### src/rtl/alu_seq.sv
// Registered ALU with valid/ready handshakes: single-cycle logic/arith/shift/compare
// ops plus a fixed-latency shift-add multiplier.
module alu_seq #(
  parameter int unsigned WIDTH = 32
) (
  input  logic             clk,
  input  logic             rst_n,
  input  logic             in_valid,
  output logic             in_ready,
  input  logic [WIDTH-1:0] in1,
  input  logic [WIDTH-1:0] in2,
  input  logic [3:0]       control,
  output logic             out_valid,
  input  logic             out_ready,
  output logic [WIDTH-1:0] out,
  output logic             zero,
  output logic             neg,
  output logic             carry,
  output logic             ovf,
  output logic             illegal
);

  localparam int unsigned SHW = $clog2(WIDTH);

  localparam logic [3:0] OP_ADD  = 4'h0;
  localparam logic [3:0] OP_SUB  = 4'h1;
  localparam logic [3:0] OP_AND  = 4'h2;
  localparam logic [3:0] OP_OR   = 4'h3;
  localparam logic [3:0] OP_XOR  = 4'h4;
  localparam logic [3:0] OP_SLT  = 4'h5;
  localparam logic [3:0] OP_SLTU = 4'h6;
  localparam logic [3:0] OP_SLL  = 4'h7;
  localparam logic [3:0] OP_SRL  = 4'h8;
  localparam logic [3:0] OP_SRA  = 4'h9;
  localparam logic [3:0] OP_MUL  = 4'hA;

  typedef enum logic [1:0] {
    ST_IDLE = 2'd0,
    ST_MUL  = 2'd1,
    ST_DONE = 2'd2
  } state_e;

  state_e           state_q;
  logic [WIDTH-1:0] mcand_q;
  logic [WIDTH-1:0] mplier_q;
  logic [WIDTH-1:0] acc_q;
  logic [SHW-1:0]   cnt_q;

  logic             out_valid_q;
  logic [WIDTH-1:0] out_q;
  logic             zero_q;
  logic             neg_q;
  logic             carry_q;
  logic             ovf_q;
  logic             illegal_q;

  logic [WIDTH:0]   add_res;
  logic [WIDTH:0]   sub_res;
  logic [SHW-1:0]   shamt;
  logic [WIDTH-1:0] res_d;
  logic             carry_d;
  logic             ovf_d;
  logic             illegal_d;
  logic [WIDTH-1:0] acc_d;
  logic             accept;

  // Reset gates in_ready so nothing is accepted while rst_n is low.
  assign in_ready = rst_n && (state_q == ST_IDLE) && (!out_valid_q || out_ready);
  assign accept   = in_valid && in_ready;

  assign add_res = {1'b0, in1} + {1'b0, in2};
  assign sub_res = {1'b0, in1} - {1'b0, in2};
  assign shamt   = in2[SHW-1:0];

  // Single-cycle result and flags; MUL result comes from the iterative path.
  always_comb begin
    res_d     = '0;
    carry_d   = 1'b0;
    ovf_d     = 1'b0;
    illegal_d = 1'b0;
    case (control)
      OP_ADD: begin
        res_d   = add_res[WIDTH-1:0];
        carry_d = add_res[WIDTH];
        ovf_d   = (in1[WIDTH-1] == in2[WIDTH-1]) && (add_res[WIDTH-1] != in1[WIDTH-1]);
      end
      OP_SUB: begin
        res_d   = sub_res[WIDTH-1:0];
        carry_d = sub_res[WIDTH];
        ovf_d   = (in1[WIDTH-1] != in2[WIDTH-1]) && (sub_res[WIDTH-1] != in1[WIDTH-1]);
      end
      OP_AND:  res_d = in1 & in2;
      OP_OR:   res_d = in1 | in2;
      OP_XOR:  res_d = in1 ^ in2;
      OP_SLT:  res_d = WIDTH'($signed(in1) < $signed(in2));
      OP_SLTU: res_d = WIDTH'(in1 < in2);
      OP_SLL:  res_d = in1 << shamt;
      OP_SRL:  res_d = in1 >> shamt;
      OP_SRA:  res_d = WIDTH'($signed(in1) >>> shamt);
      OP_MUL:  res_d = '0;
      default: illegal_d = 1'b1;
    endcase
  end

  assign acc_d = mplier_q[0] ? (acc_q + mcand_q) : acc_q;

  // Control FSM, multiplier datapath and registered outputs.
  always_ff @(posedge clk) begin
    if (!rst_n) begin
      state_q     <= ST_IDLE;
      mcand_q     <= '0;
      mplier_q    <= '0;
      acc_q       <= '0;
      cnt_q       <= '0;
      out_valid_q <= 1'b0;
      out_q       <= '0;
      zero_q      <= 1'b0;
      neg_q       <= 1'b0;
      carry_q     <= 1'b0;
      ovf_q       <= 1'b0;
      illegal_q   <= 1'b0;
    end else begin
      case (state_q)
        ST_IDLE: begin
          if (accept) begin
            if (control == OP_MUL) begin
              mcand_q     <= in1;
              mplier_q    <= in2;
              acc_q       <= '0;
              cnt_q       <= '0;
              out_valid_q <= 1'b0;
              state_q     <= ST_MUL;
            end else begin
              out_q       <= res_d;
              zero_q      <= (res_d == '0);
              neg_q       <= res_d[WIDTH-1];
              carry_q     <= carry_d;
              ovf_q       <= ovf_d;
              illegal_q   <= illegal_d;
              out_valid_q <= 1'b1;
            end
          end else if (out_ready) begin
            out_valid_q <= 1'b0;
          end
        end
        // Fixed WIDTH steps, no early-out, so latency is deterministic.
        ST_MUL: begin
          acc_q    <= acc_d;
          mcand_q  <= mcand_q << 1;
          mplier_q <= mplier_q >> 1;
          cnt_q    <= cnt_q + SHW'(1);
          if (cnt_q == SHW'(WIDTH - 1)) begin
            state_q <= ST_DONE;
          end
        end
        ST_DONE: begin
          out_q       <= acc_q;
          zero_q      <= (acc_q == '0);
          neg_q       <= acc_q[WIDTH-1];
          carry_q     <= 1'b0;
          ovf_q       <= 1'b0;
          illegal_q   <= 1'b0;
          out_valid_q <= 1'b1;
          state_q     <= ST_IDLE;
        end
        default: state_q <= ST_IDLE;
      endcase
    end
  end

  assign out_valid = out_valid_q;
  assign out       = out_q;
  assign zero      = zero_q;
  assign neg       = neg_q;
  assign carry     = carry_q;
  assign ovf       = ovf_q;
  assign illegal   = illegal_q;

endmodule

### config.mk
export PLATFORM = asap7
export DESIGN_NAME = alu_seq
export DESIGN_NICKNAME = d
export VERILOG_FILES = /design/src/rtl/alu_seq.sv
export SDC_FILE = /design/constraint.sdc
export NUM_CORES = 1
export LEC_CHECK = 0
export BUFFER_PORTS_ARGS = -buffer_cell BUFx4_ASAP7_75t_R
export CAP_MARGIN = 20
export CORE_ASPECT_RATIO = 1.2
export CORE_MARGIN = 1.5
export CORE_UTILIZATION = 57
export CORNER = TC
export DETAILED_ROUTE_END_ITERATION = 6
export GPL_TIMING_DRIVEN = 0
export HOLD_SLACK_MARGIN = 5.0
export PLACE_DENSITY_LB_ADDON = 0.2
export SLEW_MARGIN = 25
export SYNTH_ARGS = -nofsm -noshare
export SYNTH_HDL_FRONTEND = slang
export SYNTH_SLANG_ARGS = --single-unit
### constraint.sdc
# times in ps, capacitances in fF
create_clock -name clk -period 650 [get_ports clk]
set_clock_uncertainty 5 [all_clocks]
set_input_delay 97.5 -clock clk [delete_from_list [all_inputs] [get_ports clk]]
set_output_delay 97.5 -clock clk [all_outputs]
set_load 1 [all_outputs]
Word-level counts from Yosys, hierarchy flattened
Index checks and enable logic that the tools add are counted.
{"block": "word_totals", "ff_bits": 141, "inputBits": 72, "output_inout_bits": 39, "word_cells": 109}
{"block": "op_classes", "n_addsub": 4, "order_cmp": 2, "eq_ne": 23, "n_shift": 3, "mux": 43, "bitwise": 3, "n_reduce_logical": 19}
{"operator": "$pmux 32 s10", "count": 1}
{"operator": "$mux 32", "count": 9}
{"operator": "$pmux 32 s2", "count": 4}
{"operator": "$logic_not 32->1", "count": 2}
{"operator": "$lt 32x32->1", "count": 2}
{"operator": "$add 32x32->33", "count": 1}
{"operator": "$sub 32x32->33", "count": 1}
{"operator": "$add 32x32->32", "count": 1}
{"operator": "$and 32x32->32", "count": 1}
{"operator": "$or 32x32->32", "count": 1}
{"operator": "$shl 32x5->32", "count": 1}
{"operator": "$shr 32x5->32", "count": 1}
{"operator": "$sshr 32x5->32", "count": 1}
{"operator": "$xor 32x32->32", "count": 1}
{"operator": "$eq 4x3->1 const B", "count": 4}
{"operator": "$pmux 1 s2", "count": 8}
{"operator": "$mux 1", "count": 14}
{"operator": "$eq 4x4->1 const B", "count": 3}
{"operator": "$reduce_or 11->1", "count": 1}
{"operator": "$mux 5", "count": 2}
{"operator": "$pmux 5 s2", "count": 1}
{"operator": "$reduce_and 3->1", "count": 3}
{"operator": "$eq 4x2->1 const B", "count": 2}
{"operator": "$ne 2x2->1 const B", "count": 4}
{"operator": "other kinds (19)", "count": 28}

Logic depth before layout (Yosys ltp)
Gate-level depths: netlist (run 1).
{"block": "logic_depth", "word_depth": 7, "depth_mapped": 17, "depth_no_buf": 15}

Least setup slack after synthesis (run 1)
Ideal clock, no wire load.
{"block": "synth_timing", "path_type": "in2reg", "startpoint": "in in2[0]", "endpoint": "reg zero_q, in the netlist zero", "setup_ps": 20.3, "arrival_time_ps": 616.9, "required_ps": 624.7, "path_slack_ps": 7.8, "path_stages": 17, "path_buffers": 4, "cell_sequence": "BUFx6f BUFx4f BUFx2 BUFx2 AND2x2 FAx1 AO21x1 AO22x1 XOR2x2 OA222x2 OA211x2 AND5x1 OA211x2 AND5x1 AND5x1 AND5x1 AO32x2"}
{"block": "synth_between", "elab_chain_cells": 6, "word_cells_on_any_way": 15, "classes_between": "2 x add/sub; 2 x order compare; 3 x shift; 4 x mux; 3 x bitwise; 1 x reduce/logical"}
{"item": "start: declaration", "line_no": "11", "source": "input logic [WIDTH-1:0] in2,"}
{"item": "$sub 32x32->33, or another cell as far along", "line_no": "72", "source": "assign sub_res = {1'b0, in1} - {1'b0, in2};"}
{"item": "$pmux 32 s10 (*)", "line_no": "81", "source": "case (control)"}
{"item": "$logic_not 32->1 (*)", "line_no": "135", "source": "zero_q <= (res_d == '0);"}
{"item": "$mux 1 (*)", "line_no": "126", "source": "if (control == OP_MUL) begin"}
{"item": "$mux 1 (*)", "line_no": "125", "source": "if (accept) begin"}
{"item": "$pmux 1 s2 (*)", "line_no": "123", "source": "case (state_q)"}
{"item": "end signal: assignment", "line_no": "135"}
{"item": "end signal: assignment", "line_no": "158", "source": "zero_q <= (acc_q == '0);"}
{"item": "end: declaration", "line_no": "51", "source": "logic zero_q;"}
Every way passes the cells marked *; elsewhere a longest branch is shown, timed or not. The select of a mux whose other input is x is not followed.
A chain may end at the register's enable or synchronous reset.

Worst setup path in the final report (run 1)
Ends and elaborated chain as after synthesis.

==> results.txt, run 1 <==
Synth async-reset ratio = 0%
Seq pwr share = 26.4%
first-pass GRT wire length = 14,700 um
Final period util = 98.7%
Core Area = 506 sq um
status = finished, final reports clean
Ys Warns = 1
R2R cell count = 13
power per cell area = 3340 nW/um^2
Die Y = 27.7 um
RD Place Congestion = 0.796
Fin. Hold Viols = 0
synth top area cells = DFFHQNx1 (14%), OA211x2 (7.0%), NAND2x1 (6.2%), OA21x2 (6.0%), AO21x1 (5.7%)
Pint = 0.663 mW
distinct cell type count after synthesis = 53
average size of a mapped cell = 0.114 sq um
vias in the first global route = 24,100
Clock Path Buffers = 2
sequential share of the synthesized area = 14.1%
DR vias/cell = 9.81
Cell Area, Synth = 290 sq um
most frequent cell after synthesis = NAND2x1
combinational power share = 40.7%
1st-pass router iterations = 6
grt ovf = 0
Crit Path Max Fanout = 10
cells after synthesis = 2,538
# hold bufs at CTS = 0
WHS Path Cells = 1
worst reg2reg endpoint = zero
Clk Latency, worst-skew pair = 86 ps
Synth area leader = DFFHQNx1
Remaining DRCs = 0
Post-CTS Setup Inserts = 0
Rel. slew slack = 72.4%
DP Cell Count = 2,787
Final Max Tran Viols = 0
Inserted Clock Buffers = 17
total track usage = 18.4%
Die W = 23.6 um
RSZ-0062 raised after global routing = false
startpoint class of the critical path = input pin
Clk pwr share = 32.9%
CTS sink count = 140
port bufs = 67
DRT antenna net count = 0
share of cells above drive strength 1 = 45.4%
P_sw = 0.370 mW
Hold EP = mplier_q[7]
switch share = 35.8%
H-tree levels = 4
drt initial violations = 815
fin area = 310 sq um
largest net degree at the start of global routing = 17
initial core utilization = 57.4%
Critical R2R Launch = state_q[0]
max_cap viols = 0
Post-Route WL = 10,400 um
R2R Setup Slk = 138 ps
setup violators final = 0
IO Count = 111
CP endpoint kind = flip-flop
clk slew on worst S/H paths = 14 ps
clock tree from TritonCTS = done
total number of vias = 27,700
fin cells = 2,819
Post-Syn Nets = 2,613
Data arrival, critical path = 697 ps
top-area cell type share of the netlist area = 14.1%
Hold Crit Class = flip-flop to flip-flop
Worst-Margin Slew = 88.5 ps
Max Freq = 1560 MHz
Root Buffer = BUFx8
most instantiated cells after synthesis = NAND2x1 (206), BUFx2 (202), AO21x1 (189)
worst vdd ir = 2690 uV
Tmin final = 641 ps
area delta synth->final = 6.66%
data required time of the worst path = 706 ps
Nets = 2,699
LEAKAGE = 281 nW
Rows = 91
ANT cells = 0
Post-synth top flop = DFFHQNx1
crit path kind = input pin to flip-flop
Seq cells post-synth = 140
full die area = 654 sq um
HP Start = mplier_q[8]
DP Wirelength = 8490 um
Cell Area, Placed = 302 sq um
Routed wire per std cell = 3.70 um
-- state kept, by name, summed over array words and instances (netlist names), 2 cells and up --
register and cells:
mcand_q 32, out 32, acc_q 32, state_q 2, cnt_q 5, mplier_q 32
-- metal layers --
layer  vias to the layer above  routed length (um)  GRT usage (%)
M1                        9399                   -              -
M2                       14500                2830           34.9
M3                        2957                4920           37.6
M4                         686                1560           6.17
M5                          78                1010           10.5
M6                          21                  64          0.395
M7                           -                  62          0.889
-- repair_timing --
action,CTS,global route
resized for setup,0,1
endpoints found under the hold margin,0,0
setup endpoints to repair,0,1
-- metrics by stage --
step	setup WS (ps)	hold slack (ps)	utilization [%]	TNS [ps]	total power, mW
finish	8.70	46.1	61.2	0	1.03
global route	11.4	49.3	61.2	0	1.05
CTS	16.8	46.5	61.2	0	1.02
detailed placement	-65.4	52.5	59.8	-65.4	0.689
global placement	-62.8	51.0	59.8	-62.8	0.686
floorplan	7.80	50.4	-	0	0.611
-- power by group through the flow --
stage,clock [mW],combinational [mW],sequential [mW]
2_1_floorplan,0,0.332,0.279
3_3_place_gp,0,0.406,0.280
3_5_place_dp,0,0.409,0.280
4_1_cts,0.340,0.409,0.273
5_1_grt,0.348,0.427,0.273
6_report,0.340,0.421,0.273
-- final cells by class --
cell class                 instances  area (sq um)
multi-input combinational       1981           222
clock buffer                      22          6.21
timing repair buffer              67          6.84
inverter                         172          7.57
fill                            2870           196
tap                              182          5.31
clock inverter                    10         0.962
sequential                       140          40.8
buffer                           245          19.6
-- layout by cell type, fill, tap and decap left out, drive strengths merged, types with 2 or more instances in the layout --
master	n
BUF	334
NOR2	86
OR5	9
AOI21	46
AO21	190
AO31	13
OA211	173
OA33	5
AO221	32
DFFHQN	140
NAND3	6
XNOR2	67
AO32	39
AND2	151
OA221	3
AND4	43
AO22	31
AOI211	81
AND5	10
OR2	64
OA21	172
OAI21	63
NAND2	210
INV	182
XOR2	59
AO211	7
AND3	91
OA22	29
OA222	6
OA31	2
FA	3
NOR3	6
MAJ	93
OAI22	22
OR4	22
OR3	113
AOI22	22
AOI221	11
-- how the worst max path moves through the flow --
stage / from / endpoint / slack (ps) / depth (start not counted)
after floorplan: in2[0] / zero / 8 / 17
after CTS: in2[0] / zero / 17 / 17
after global routing: in2[0] / zero / 11 / 17
after detailed placement: in2[0] / zero / -65 / 17
after global placement: in2[0] / zero / -63 / 17
final: in2[0] / zero / 9 / 17
-- kinds of logic (layout without fill, tap and decap cells) --
logic type	after synthesis	in the layout	synth area share, %
DFF	140	140	14.1
buffers and inverters	417	516	9.36
AOI/OAI and AO/OA	948	948	39.7
and+or+nand+nor	811	811	25.5
adders and majority gates	96	96	4.42
xor gates and xnor gates	126	126	6.98
-- critical path, cell delays in order --
cell and delay, ps:
BUFx6f 19, BUFx4f 29, BUFx2 41, BUFx3 43
AND2x2 31, FAx1 27, AO21x1 32, AO21x1 36
AO32x1 40, AO21x1 36, AO221x1 37, NAND2x1 11
AND4x1 47, AND5x1 44, AND5x1 46, AND5x1 42
AO32x2 28
Note: power is estimated with default switching activity, not from simulation.
==> run 2, diff against run 1 <==
- PLACE_DENSITY: not set -> 0.8
- PLACE_DENSITY_LB_ADDON: 0.2 -> not set
==> run 2 against run 1 <==
Net effect:
- sequential share of layout area barely moved
- clock power increased by 6.8%
- critical path depth stayed put
- sequential cell count stayed put
- register-to-register slack better by 6 ps
- via count decreased by 0.52%
- first-iteration DRC count up 11%
- total power increased by 1.8%
- design area is 0.19% higher
- critical endpoint unchanged
- largest cell class unchanged
==> results.txt, run 2 (synthesis gave the netlist of run 1 again) <==
Nets = 2,699
fin cells = 2,818
total track usage = 17.2%
Pint = 0.695 mW
LEAKAGE = 282 nW
RD Place Congestion = 0.773
hold_ws = 46.2 ps
commonest non-fill, non-tap cell in the layout = NAND2x1
power per cell area = 3390 nW/um^2
1st-pass router iterations = 5
post-CTS sizing = 0
most frequent cells in the layout = NAND2x1 (206), BUFx2 (202), AO21x1 (189)
Tmin final = 646 ps
IO Count = 111
register area = 40.8 sq um
data required time of the worst path = 707 ps
Core Util, Final = 61.4%
dpl ws = -63.4 ps
setup violators final = 0
Core Area = 506 sq um
first-pass GRT wire length = 14,000 um
routed wl M4 = 1430 um
worst vdd ir = 2580 uV
Clk Latency, worst-skew pair = 81 ps
Die W = 23.6 um
Top cell by count, worst path = AO21x1
clk slew on worst S/H paths = 13 ps
Hold Crit Class = flip-flop to flip-flop
Final Max Tran Viols = 0
crit path kind = input pin to flip-flop
status = finished, final reports clean
max_cap viols = 0
DR vias/cell = 9.76
H-tree levels = 4
full die area = 654 sq um
Rows = 91
RSZ-0062 raised after global routing = false
CP endpoint kind = flip-flop
initial core utilization = 57.4%
cell family with most CP delay = compound AO/OA/AOI/OAI gates
CP bufs+invs = 4
startpoint class of the critical path = input pin
drt initial violations = 903
Seq pwr share = 26.0%
Worst-Margin Slew = 89.2 ps
Die Y = 27.7 um
clock tree from TritonCTS = done
Max stage delay cell, worst path = BUFx2
Root Buffer = BUFx8
multi-input logic area = 222 sq um
Fin. Hold Viols = 0
total power = 1.05 mW
Routed wire per std cell = 3.48 um
Max Freq = 1550 MHz
share of cells above drive strength 1 = 45.4%
Post-CTS Setup Inserts = 0
M3 Routed Length = 4820 um
Clk pwr share = 34.5%
grt ovf = 0
Remaining DRCs = 0
combinational power share = 39.5%
vias in the first global route = 23,800
total number of vias = 27,500
Setup WS post-layout = 3.93 ps
# hold bufs at CTS = 0
DP Cell Count = 2,787
Clock Path Buffers = 2
ANT cells = 0
Critical Path Max Stage Delay = 48 ps
largest net degree at the start of global routing = 17
Inserted Clock Buffers = 17
Rel. slew slack = 72.1%
P_sw = 0.357 mW
port bufs = 67
DRT M2 WL = 2650 um
Critical Path, Cell by Cell = BUFx6f, BUFx4f, BUFx2, BUFx2, AND2x2, FAx1, AO21x1, AO21x1, AO32x1, AO21x1, AOI21x1, OA21x2, OAI21x1, AND3x1, AND5x1, AND5x1, AO32x2
FILL cells = 2,650
CTS sink count = 140
Post-Route WL = 9820 um
Crit Path Max Fanout = 10
DP Wirelength = 8070 um
Data arrival, critical path = 703 ps
DRT antenna net count = 0
switch share = 33.9%
Final period util = 99.4%
area delta synth->final = 6.86%
[run 2: cell count changes in the layout (fill, tap and decap cells not counted), sizes merged]
| cell | previous run | this run |
|---|---|---|
| BUF | 334 | 338 |
| INV | 182 | 177 |
[run 2: power by group through the flow]
stage	Combinational [mW]	Clock, mW	Sequential, mW
final	0.416	0.363	0.273
after global routing	0.422	0.369	0.273
after CTS	0.404	0.361	0.273
after detailed placement	0.404	0	0.280
after global placement	0.401	0	0.280
after floorplan	0.332	0	0.279
[run 2: worst paths after layout]
check / start / endpoint / slack (ps) / depth (start not counted)
setup / recovery: in2[0] / zero / 4 / 17
hold / removal: mplier_q[19] / mplier_q[18] / 46 / 1
setup reg to reg: state_q[0] / zero / 144 / 13
hold reg to reg: mplier_q[19] / mplier_q[18] / 46 / 1
[run 2: per-layer routing]
| layer | vias to the layer above | part of all wire [%] | GRT usage [%] |
|---|---|---|---|
| M1 | 9397 | - | - |
| M2 | 14300 | 27 | 33.4 |
| M3 | 3060 | 49 | 37.0 |
| M4 | 691 | 15 | 4.55 |
| M5 | 54 | 8.2 | 8.10 |
| M6 | 27 | 0.61 | 0.179 |
| M7 | - | 0.49 | 0.726 |
[run 2: area by class of cell]
type | count | area share, %
buffer | 245 | 6.32
clock buffer | 26 | 2.37
clock inverter | 5 | 0.136
inverter | 172 | 2.44
multi-input combinational | 1981 | 71.7
sequential | 140 | 13.2
tap | 182 | 1.71
timing repair buffer | 67 | 2.20
[run 2: stage by stage]
step	cell area [sq um]	setup TNS, ps
2_1_floorplan	290	0
3_3_place_gp	302	-63.2
3_5_place_dp	302	-63.4
4_1_cts	310	0
5_1_grt	310	0
6_report	310	0
==> run 3, diff against run 2 <==
--- a/config.mk
+++ b/config.mk
@@ -17,3 +17,2 @@
 export PLACE_DENSITY = 0.8
-export SLEW_MARGIN = 25
 export SYNTH_ARGS = -nofsm -noshare
==> constraint.sdc (replaced) <==
# times in ps, capacitances in fF
create_clock -name clk -period 650 [get_ports clk]
set_clock_uncertainty 5 [all_clocks]
set_input_delay 130 -clock clk [delete_from_list [all_inputs] [get_ports clk]]
set_output_delay 130 -clock clk [all_outputs]
set_load 1 [all_outputs]
==> run 3 against run 2 <==
Net effect:
- register-to-register slack worse by 7 ps
- critical endpoint unchanged
- hold slack gained 2.4 ps
- core utilization rose by 0.055 points
==> results.txt, run 3 (synthesis gave the netlist of run 1 again) <==
RD Place Congestion = 0.776
Root Buffer = BUFx8
DP Cell Count = 2,787
Top Metal Used = M7
FILL cells = 2,790
vias in the first global route = 23,900
LEAKAGE = 282 nW
first-pass GRT wire length = 14,100 um
register area = 40.8 sq um
Crit Path Max Fanout = 10
Tmin final = 645 ps
WHS Path Cells = 1
Routed wire per std cell = 3.52 um
fin cells = 2,819
CP endpoint kind = flip-flop
DP Wirelength = 8140 um
DRT antenna net count = 0
setup violators final = 0
hold_ws = 48.6 ps
commonest non-fill, non-tap cell in the layout = NAND2x1
Core Area = 506 sq um
drt initial violations = 765
Core Util, Final = 61.4%
Inserted Clock Buffers = 17
post-CTS sizing = 0
ANT cells = 0
data required time of the worst path = 705 ps
grt ovf = 0
worst vdd ir = 2920 uV
total number of vias = 27,600
Fin. Hold Viols = 0
Final period util = 99.2%
clock tree from TritonCTS = done
M3 Routed Length = 4870 um
DR vias/cell = 9.81
IO Count = 111
most frequent cells in the layout = NAND2x1 (206), BUFx2 (200), AO21x1 (189)
Worst-Margin Slew = 88.6 ps
Final Max Tran Viols = 0
clk slew on worst S/H paths = 14 ps
total track usage = 17.4%
area delta synth->final = 6.96%
Max Freq = 1550 MHz
R2R Setup Slk = 136 ps
port bufs = 67
routed wl M4 = 1500 um
Post-Route WL = 9920 um
max_cap viols = 0
largest net degree at the start of global routing = 17
power per cell area = 3400 nW/um^2
Post-CTS Setup Inserts = 0
dpl ws = -56.1 ps
1st-pass router iterations = 5
status = finished, final reports clean
CTS sink count = 140
Die Y = 27.7 um
Data arrival, critical path = 699 ps
full die area = 654 sq um
Clk Latency, worst-skew pair = 80 ps
initial core utilization = 57.4%
Nets = 2,699
share of cells above drive strength 1 = 45.4%
# hold bufs at CTS = 0
H-tree levels = 4
startpoint class of the critical path = input pin
R2R cell count = 13
TNS Setup = 0 ps
Clock Path Buffers = 2
RSZ-0062 raised after global routing = false
Hold Crit Class = flip-flop to flip-flop
crit path kind = input pin to flip-flop
Die W = 23.6 um
multi-input logic area = 222 sq um
Setup WS post-layout = 5.39 ps
DRT M2 WL = 2710 um
Rel. slew slack = 72.3%
Rows = 91
Remaining DRCs = 0
## run 3: changes by cell type in the layout (fill, tap and decap cells not counted)
cell,before,now
INVx5,2,3
INVx6,0,2
BUFx4f,5,2
BUFx2,202,200
BUFx6f,6,9
## run 3: power breakdown
part           internal [mW]  switching [mW]
Sequential             0.268         0.00522
Combinational          0.186           0.231
Clock                  0.239           0.127
Total                  0.692           0.364
## run 3: layer usage
metal / GRT usage, % / vias to the layer above
M1: - / 9398
M2: 33.9 / 14500
M3: 37.0 / 3099
M4: 4.46 / 631
M5: 8.51 / 29
M6: 0.113 / 14
M7: 0.615 / -
## run 3: per-stage QoR
| stage | power, mW | area [sq um] |
|---|---|---|
| global route | 1.07 | 310 |
| floorplan | 0.611 | 290 |
| finish | 1.06 | 310 |
| detailed placement | 0.684 | 303 |
| CTS | 1.04 | 310 |
| global placement | 0.681 | 303 |
## run 3: path summary, 6_finish.rpt
check	from	endpoint
worst max-delay path	in2[0]	zero
worst min-delay path	mplier_q[13]	mplier_q[12]
worst max register to register	state_q[0]	zero
worst min register to register	mplier_q[13]	mplier_q[12]
## run 3: critical path, cell delays in order
cell and delay (ps):
BUFx6f 19, BUFx6f 28, BUFx6f 26, BUFx6f 26
AND2x2 27, FAx1 38, AO21x1 28, AO21x1 33
AO32x1 38, AO21x1 38, AOI21x1 35, OA21x2 42
OAI21x1 19, AND3x1 37, AND5x1 48, AND5x1 42
AO32x2 28
## run 3: cell type report
type,count,share of cell area (%)
well taps,182,1.71
inverters,172,2.44
clock inverters,8,0.244
flip-flops and latches,140,13.2
multi-input cells,1981,71.6
repair buffers,67,2.20
clock buffers,24,2.29
plain buffers,245,6.37
